### src/rtl/mem_stage_ctrl.sv
// mem_stage_ctrl
// Controls the MEM stage of the pipeline. It issues data-cache read/write
// requests for loads and stores sitting in EX/MEM and stalls the front of the
// pipeline while a cache access is outstanding. It also parks the core in a
// sticky halted state once a HALT reaches MEM/WB, and counts completed loads,
// completed stores and the stall cycles of the most recent access.
//
// Ports
//   CLK        single clock, rising edge
//   RST        asynchronous active-high reset
//   valid_i    EX/MEM holds a real instruction (not a bubble)
//   memread_i  EX/MEM instruction is a load
//   memwrite_i EX/MEM instruction is a store
//   halt_i     EX/MEM instruction is HALT
//   dhit       data cache completes the current access this cycle
//   dREN       data read request to the cache
//   dWEN       data write request to the cache
//   mwen       MEM/WB latch enable
//   mwflush    load a bubble into MEM/WB (meaningful only with mwen=1)
//   stall_o    freeze PC, IF/ID, ID/EX and EX/MEM
//   halt_o     sticky halted indication
//   ld_cnt     completed loads (wraps)
//   st_cnt     completed stores (wraps)
//   wait_cnt   stall cycles of the current or most recent access (saturates)
module mem_stage_ctrl #(
    parameter int CNT_W  = 16,
    parameter int WAIT_W = 8
) (
    input  logic              CLK,
    input  logic              RST,
    input  logic              valid_i,
    input  logic              memread_i,
    input  logic              memwrite_i,
    input  logic              halt_i,
    input  logic              dhit,
    output logic              dREN,
    output logic              dWEN,
    output logic              mwen,
    output logic              mwflush,
    output logic              stall_o,
    output logic              halt_o,
    output logic [CNT_W-1:0]  ld_cnt,
    output logic [CNT_W-1:0]  st_cnt,
    output logic [WAIT_W-1:0] wait_cnt
);

    typedef enum logic [1:0] {
        IDLE   = 2'd0,
        ACCESS = 2'd1,
        HALTED = 2'd2
    } state_t;

    state_t state;
    state_t state_next;

    // Type of the access being waited on: 1 = store, 0 = load.
    logic op_store;
    logic op_store_next;

    logic mop;
    logic ld_done;
    logic st_done;
    logic wait_clear;
    logic wait_load;
    logic wait_inc;

    // A HALT is never treated as a memory op, even if its read/write bits are set.
    assign mop = valid_i & (memread_i | memwrite_i) & ~halt_i;

    // State and latched op type.
    always_ff @(posedge CLK or posedge RST) begin
        if (RST) begin
            state    <= IDLE;
            op_store <= 1'b0;
        end else begin
            state    <= state_next;
            op_store <= op_store_next;
        end
    end

    // Next-state and output decode. A read+write conflict is resolved as a
    // store, so dREN is masked by memwrite_i wherever it comes from the inputs.
    always_comb begin
        state_next    = state;
        op_store_next = op_store;
        dREN          = 1'b0;
        dWEN          = 1'b0;
        mwen          = 1'b1;
        mwflush       = 1'b0;
        stall_o       = 1'b0;
        halt_o        = 1'b0;
        ld_done       = 1'b0;
        st_done       = 1'b0;
        wait_clear    = 1'b0;
        wait_load     = 1'b0;
        wait_inc      = 1'b0;

        case (state)
            IDLE: begin
                if (valid_i && halt_i) begin
                    state_next = HALTED;
                end else if (mop) begin
                    dWEN = memwrite_i;
                    dREN = memread_i & ~memwrite_i;
                    if (dhit) begin
                        ld_done    = ~memwrite_i;
                        st_done    = memwrite_i;
                        wait_clear = 1'b1;
                    end else begin
                        mwflush       = 1'b1;
                        stall_o       = 1'b1;
                        wait_load     = 1'b1;
                        op_store_next = memwrite_i;
                        state_next    = ACCESS;
                    end
                end
            end

            // Inputs other than dhit are ignored here: EX/MEM is frozen by stall_o.
            ACCESS: begin
                dWEN = op_store;
                dREN = ~op_store;
                if (dhit) begin
                    ld_done    = ~op_store;
                    st_done    = op_store;
                    state_next = IDLE;
                end else begin
                    mwflush  = 1'b1;
                    stall_o  = 1'b1;
                    wait_inc = 1'b1;
                end
            end

            HALTED: begin
                mwen    = 1'b0;
                stall_o = 1'b1;
                halt_o  = 1'b1;
            end

            default: begin
                state_next = IDLE;
            end
        endcase
    end

    // Completion counters wrap naturally at 2^CNT_W.
    always_ff @(posedge CLK or posedge RST) begin
        if (RST) begin
            ld_cnt <= '0;
            st_cnt <= '0;
        end else begin
            if (ld_done) begin
                ld_cnt <= ld_cnt + CNT_W'(1);
            end
            if (st_done) begin
                st_cnt <= st_cnt + CNT_W'(1);
            end
        end
    end

    // Stall-cycle counter: the first missed cycle counts as 1, further misses
    // add one each until all-ones, and the value is kept after completion.
    always_ff @(posedge CLK or posedge RST) begin
        if (RST) begin
            wait_cnt <= '0;
        end else if (wait_clear) begin
            wait_cnt <= '0;
        end else if (wait_load) begin
            wait_cnt <= WAIT_W'(1);
        end else if (wait_inc && !(&wait_cnt)) begin
            wait_cnt <= wait_cnt + WAIT_W'(1);
        end
    end

endmodule

### config.mk
export PLATFORM = asap7
export DESIGN_NAME = mem_stage_ctrl
export DESIGN_NICKNAME = d
export VERILOG_FILES = /design/src/rtl/mem_stage_ctrl.sv
export SDC_FILE = /design/constraint.sdc
export NUM_CORES = 1
export LEC_CHECK = 0
export ABC_AREA = 1
export BUFFER_PORTS_ARGS = -buffer_cell BUFx2_ASAP7_75t_R
export CAP_MARGIN = 0
export CORE_ASPECT_RATIO = 0.5
export CORE_MARGIN = 0.5
export CORE_UTILIZATION = 30
export CORNER = TC
export DETAILED_ROUTE_END_ITERATION = 10
export SETUP_SLACK_MARGIN = 50.0
export SYNTH_ARGS = -nofsm -noshare
export SYNTH_HDL_FRONTEND = slang
export SYNTH_SLANG_ARGS = --single-unit
export TNS_END_PERCENT = 20
### constraint.sdc
# times in ps, capacitances in fF
create_clock -name CLK -period 360 [get_ports CLK]
set_input_delay 54 -clock CLK [delete_from_list [all_inputs] [get_ports CLK]]
set_output_delay 54 -clock CLK [all_outputs]
set_load 3 [all_outputs]
======== Yosys cells after proc, flatten, opt, wreduce, memory -nomap -nowiden ========
Cells that the tools add are included.
cells by class
  bitwise logic cells ..................... 10
  mux-type cells .......................... 37
  add/sub/neg operators ................... 3
  reduce and logical (&&, ||, !) cells .... 8
  equality and inequality tests ........... 5
operator list
  cell                   count
  $add 16x1->16 const B  2
  $mux 8                 3
  $mux 1                 23
  $pmux 1 s2             5
  $add 8x1->8 const B    1
  $mux 2                 4
  $reduce_and 4->1       2
  $reduce_and 8->1       1
  $ne 3x3->1 const B     2
  $not 1->1              6
  $pmux 2 s3             1
  $and 1x1->1            3
  $pmux 1 s3             1
  $reduce_bool 3->1      1
  $eq 2x1->1 const B     1
  $eq 2x2->1 const B     1
  $logic_and 1x1->1      2
  $logic_not 2->1        1
  $ne 2x2->1 const B     1
  $logic_not 1->1        1
  $or 1x1->1             1
word-level totals
  bits of input ports ..................... 7
  register bits ........................... 43
  output and inout bits ................... 46
  word-level logic and storage cells ...... 68

======== Depth between registers and ports, before layout ========
  depth in word-level cells ............... 8
  mapped depth ............................ 9
  gate-level depth less buffers ........... 8

======== Worst setup path before layout ========
Ideal clock, no wire load.
  kind .................................... reg-to-output
  start ................................... register state[1]
  end ..................................... output stall_o
  path buffers ............................ 0
  arrival time ............................ 226.4 ps
  cell stages (with the launch flop) ...... 5
  required time ........................... 306.0 ps
  slack ................................... 79.6 ps
  cell sequence ........................... DFFASRHQNx1 AND2x4 NAND3x1 NOR2x1 OR3x1
between the ends
  word-level cells in the longest chain between the ends .. 2
  elaborated cells on any way between the ends .. 4
  classes of those cells .................. eq/ne: 2; mux: 1; reduce/logical: 1
RTL lines
  what                                RTL line  RTL
  start, declared                     53        state_t state;
  start signal, assigned              76        state <= state_next;
  $eq 2x2->1 (tied with other cells)  98        case (state)
  $pmux 1 s3 (*)                      98
  end, declared                       40        output logic stall_o,
Mark *: on every way between the ends. The rest lies on a longest branch, timed or not.

======== Final worst setup path ========
  start ................................... register state[0]
  end ..................................... output stall_o
Same word-level chain as after synthesis.

==> results <==
- The count of endpoints failing hold in the final timing report is 0.
- The final critical path time including I/O delays and setup is 304 ps.
- Once detailed placement completed, the half-perimeter wirelength came to 582 um.
- The library cell with the highest instance count after synthesis is NAND2x1.
- The post-route cell area is 52.6 sq um.
- Entering global routing, the biggest net connects 44 pins.
- Of the cells placed in the final design, the portion with a size suffix greater than 1 is 0.276.
- The vertical extent of the die is 9.57 um.
- The minimum setup slack in the final design is 55.8 ps.
- The aggregate global-route resource usage is 0.0562.
- The type of the worst setup path is flip-flop to output pin.
- Once placement completed, the tool counted placed cells totaling 488.
- The per-instance average area after synthesis is 0.132 sq um.
- Setup repair after global routing could not meet its margin everywhere.
- The completed layout was analyzed and its total power is 647 uW.
- The total of flip-flops plus latches after synthesis is 43.
- STA classifies the critical path endpoint as an output pin.
- The share of the clock period used by the worst path after layout is 0.845.
- The number of global-route vias before repair is 2,693.
- The portion of total power attributed to combinational logic is 0.526.
- The share of the Yosys chip area taken by registers is 0.370.
- The path class of the lowest-slack min-delay path is primary input to flip-flop.
- After global routing the overflow that remains totals 0.
- In this run the static leakage power is 0.0392 uW.
- Data on the critical path is required at its endpoint by 306 ps.
- On the worst path, the slowest cell contributes a delay of 75 ps.
- The longest clock path from root to sink contains 2 buffers.
- For this run, the top clock speed supported by timing is 3290 MHz.
- The share of synthesized area in the top cell type comes to 0.370.
- After floorplanning, the core was divided into 31 placement rows.
- In this run the cell area measured after placement is 51.1 sq um.
- The max-slew violation count is 0.
- The congestion estimate from routability-driven global placement came to 0.533.
- TritonCTS built the clock tree.
- In the routed design, unresolved DRC markers number 0.
- After synthesis, the most frequently instantiated cells are 66 x NAND2x1, 58 x INVx1, 53 x NOR2x1.
- During I/O placement, the number of pins put on the boundary was 53.
- In this run the tool buffered the top-level ports with 52 buffer cells.
- The net switching power is 299 uW.
- The top fanout value on the critical path is 3.
- The share of total power dissipated in the clock network is 0.124.
- The number of detailed-route iterations in the first pass is 2.
- Setup violations remaining at the end of the flow were counted as 0.
- The tree is rooted in a BUFx4.
- The detail route stage leaves a number of antenna-violating nets equal to 0.
- Counting the fill cells in the layout gives 764.
- The library cell contributing the largest single delay on the critical path is DFFASRHQNx1.
- The final cell count without fillers is 501.
- In the synthesized netlist, the number of instances is 334.
- For the pin with the worst max-slew slack, the measured transition is 203 ps.
- Dividing the detail-routed via count by the number of cells gives 5.71.
- The detailed-route wire length per cell is 1.48 um.
- 0 antenna diodes ended up in the layout.
- The internal portion of the total power is 347 uW.
- The largest total area in the synthesized netlist belongs to DFFASRHQNx1.
- The power density over cell area is 12,300 mW/mm^2.
- The floorplan die width is 18.1 um.
- For this run, the number of Yosys warnings is 1.
- For the final routed database, the setup TNS stands at 0 ps.
- The wire length of the first global-routing pass is 1220 um.
- The via count is 2,860.
- The CTS buffer count is 5.
- Across the VDD grid, the largest voltage drop is 2020 uV.
- The die covers 173 sq um.
- The count of distinct cell types in the synthesized netlist is 29.
- The net switching share of the total power is 0.463.
- STA classifies the critical path startpoint as a flip-flop.
- The clock slew seen by the registers of the worst setup and hold paths is 25 ps.
- After floorplanning, the core was sized to cover 143 sq um.
- The number of nets at the end of the flow is 445.
- The initial standard-cell utilization of the core is 0.308.
- The synthesized cell area is 44.0 sq um.
- Yosys attributes the largest share of cell area to DFFASRHQNx1 37%, NAND2x1 13%, NOR2x1 11%, XOR2x2 9.5%, OAI21x1 7.2%.
- For the worst setup path, the data arrival time is 250 ps.
- Relative to the synthesized area, the layout overhead comes to 19.4%.
- The flow ran to the end, and the final reports show no timing, DRC or antenna violations.
- The setup clock skew after layout is 3.95 ps.
- The maximum level of the CTS H-tree is 2.
- The max-capacitance violation count is 0.
- The share of total power dissipated in sequential elements is 0.349.
- The most used flip-flop cell after synthesis is DFFASRHQNx1.
- The violation count after the first detailed-routing iteration is 51.
- Of all flip-flops after synthesis, the portion carrying an async set or reset was 1.00.
- The signal on the critical path passes through AND2x4 -> NAND3x2 -> NOR2x1 -> OR3x1 -> BUFx3.
- The pre-CTS setup slack is 53.6 ps.
- In this run the tightest slew margin relative to its limit is 0.365.
- The clock insertion delay at the later pin of the skew report is 58 ps.
- CTS saw 43 sinks.
- The routed wire length is 742 um.
## sequential cells by signal (all words and copies together) (netlist names)
register / count
state: 2
ld_cnt: 16
wait_cnt: 8
op_store: 1
st_cnt: 16
## worst max-delay path, delay by kind of cell, from the launching register on
family                 cells  cell delay (ps)
buffers and inverters      1               22
flip-flops                 1               75
AND/OR/NAND/NOR            4               95
## area by class of cell
cell class,instances,area (sq um),area share
Timing Repair Buffer,62,4.81,0.0915
Sequential cell,43,16.3,0.310
Clock buffer,6,0.583,0.0111
Multi-Input combinational cell,223,24.3,0.462
Tap cell,62,1.81,0.0344
Inverter,60,2.77,0.0527
Tie cell,43,1.88,0.0358
Clock inverter,2,0.146,0.00277
## path summary, 6_finish.rpt
path                                               from                       to  slack, ps  cells after the start
min in group asynchronous                           RST  wait_cnt[4]$_DFFE_PP0P_         38                      2
worst min-delay path                               dhit     op_store$_DFFE_PP0P_         28                      2
worst max register to register     state[1]$_DFFE_PP0P_    ld_cnt[0]$_DFFE_PP0P_         70                      7
worst min register to register  wait_cnt[6]$_DFFE_PP0P_  wait_cnt[6]$_DFFE_PP0P_         57                      1
worst max-delay path               state[0]$_DFFE_PP0P_                  stall_o         56                      5
max in group asynchronous                           RST    ld_cnt[1]$_DFFE_PP0P_        280                      2
## per-layer routing
layer,vias to the layer above,wire [um],GRT usage
M3,98,343,0.104
M4,43,41,0.0170
M1,1167,-,-
M6,0,0,0
M2,1552,326,0.135
M7,-,0,0
M5,0,30,0.0181
## metrics by stage
stage,hold WS (ps),utilization
floorplan,55.5,-
global placement,56.6,0.358
detailed placement,57.1,0.358
CTS,25.9,0.367
global route,25.2,0.368
finish,27.6,0.368
## layout by cell type, fill, tap and decap left out, drive strengths merged, types with 6 or more instances in the layout
cell type / n
TIEHI: 43
AOI21: 7
DFFASRHQN: 43
OAI22: 6
NAND2: 69
AND2: 9
NAND3: 9
BUF: 68
NOR2: 53
XOR2: 26
INV: 62
OAI21: 27
## repair_timing
| item | CTS | global route |
|---|---|---|
| hold buffers | 0 | 0 |
| gates resized for setup | 2 | 4 |
| setup buffers | 5 | 0 |
| gates cloned | 0 | 0 |
| setup endpoints to repair | 3 | 3 |
| pin swaps | 1 | 2 |
## kinds of logic (layout without fill, tap and decap cells)
logic type                Yosys count  in the layout  share of synthesized area
DFF                                43             43                      0.370
AOI/OAI and AO/OA                  47             47                      0.125
buffers and inverters              67            130                     0.0815
and+or+nand+nor                   148            148                      0.321
other                               1             43                   0.000993
xor gates and xnor gates           28             28                      0.102
## power by group through the flow
stage | combinational, uW | clock (uW) | sequential, uW
final | 340 | 80.2 | 226
after global placement | 330 | 0 | 232
after floorplan | 266 | 0 | 226
after detailed placement | 332 | 0 | 232
after CTS | 341 | 82.4 | 227
after global routing | 359 | 86.2 | 230
No activity file was read; power rests on OpenSTA's default activity.
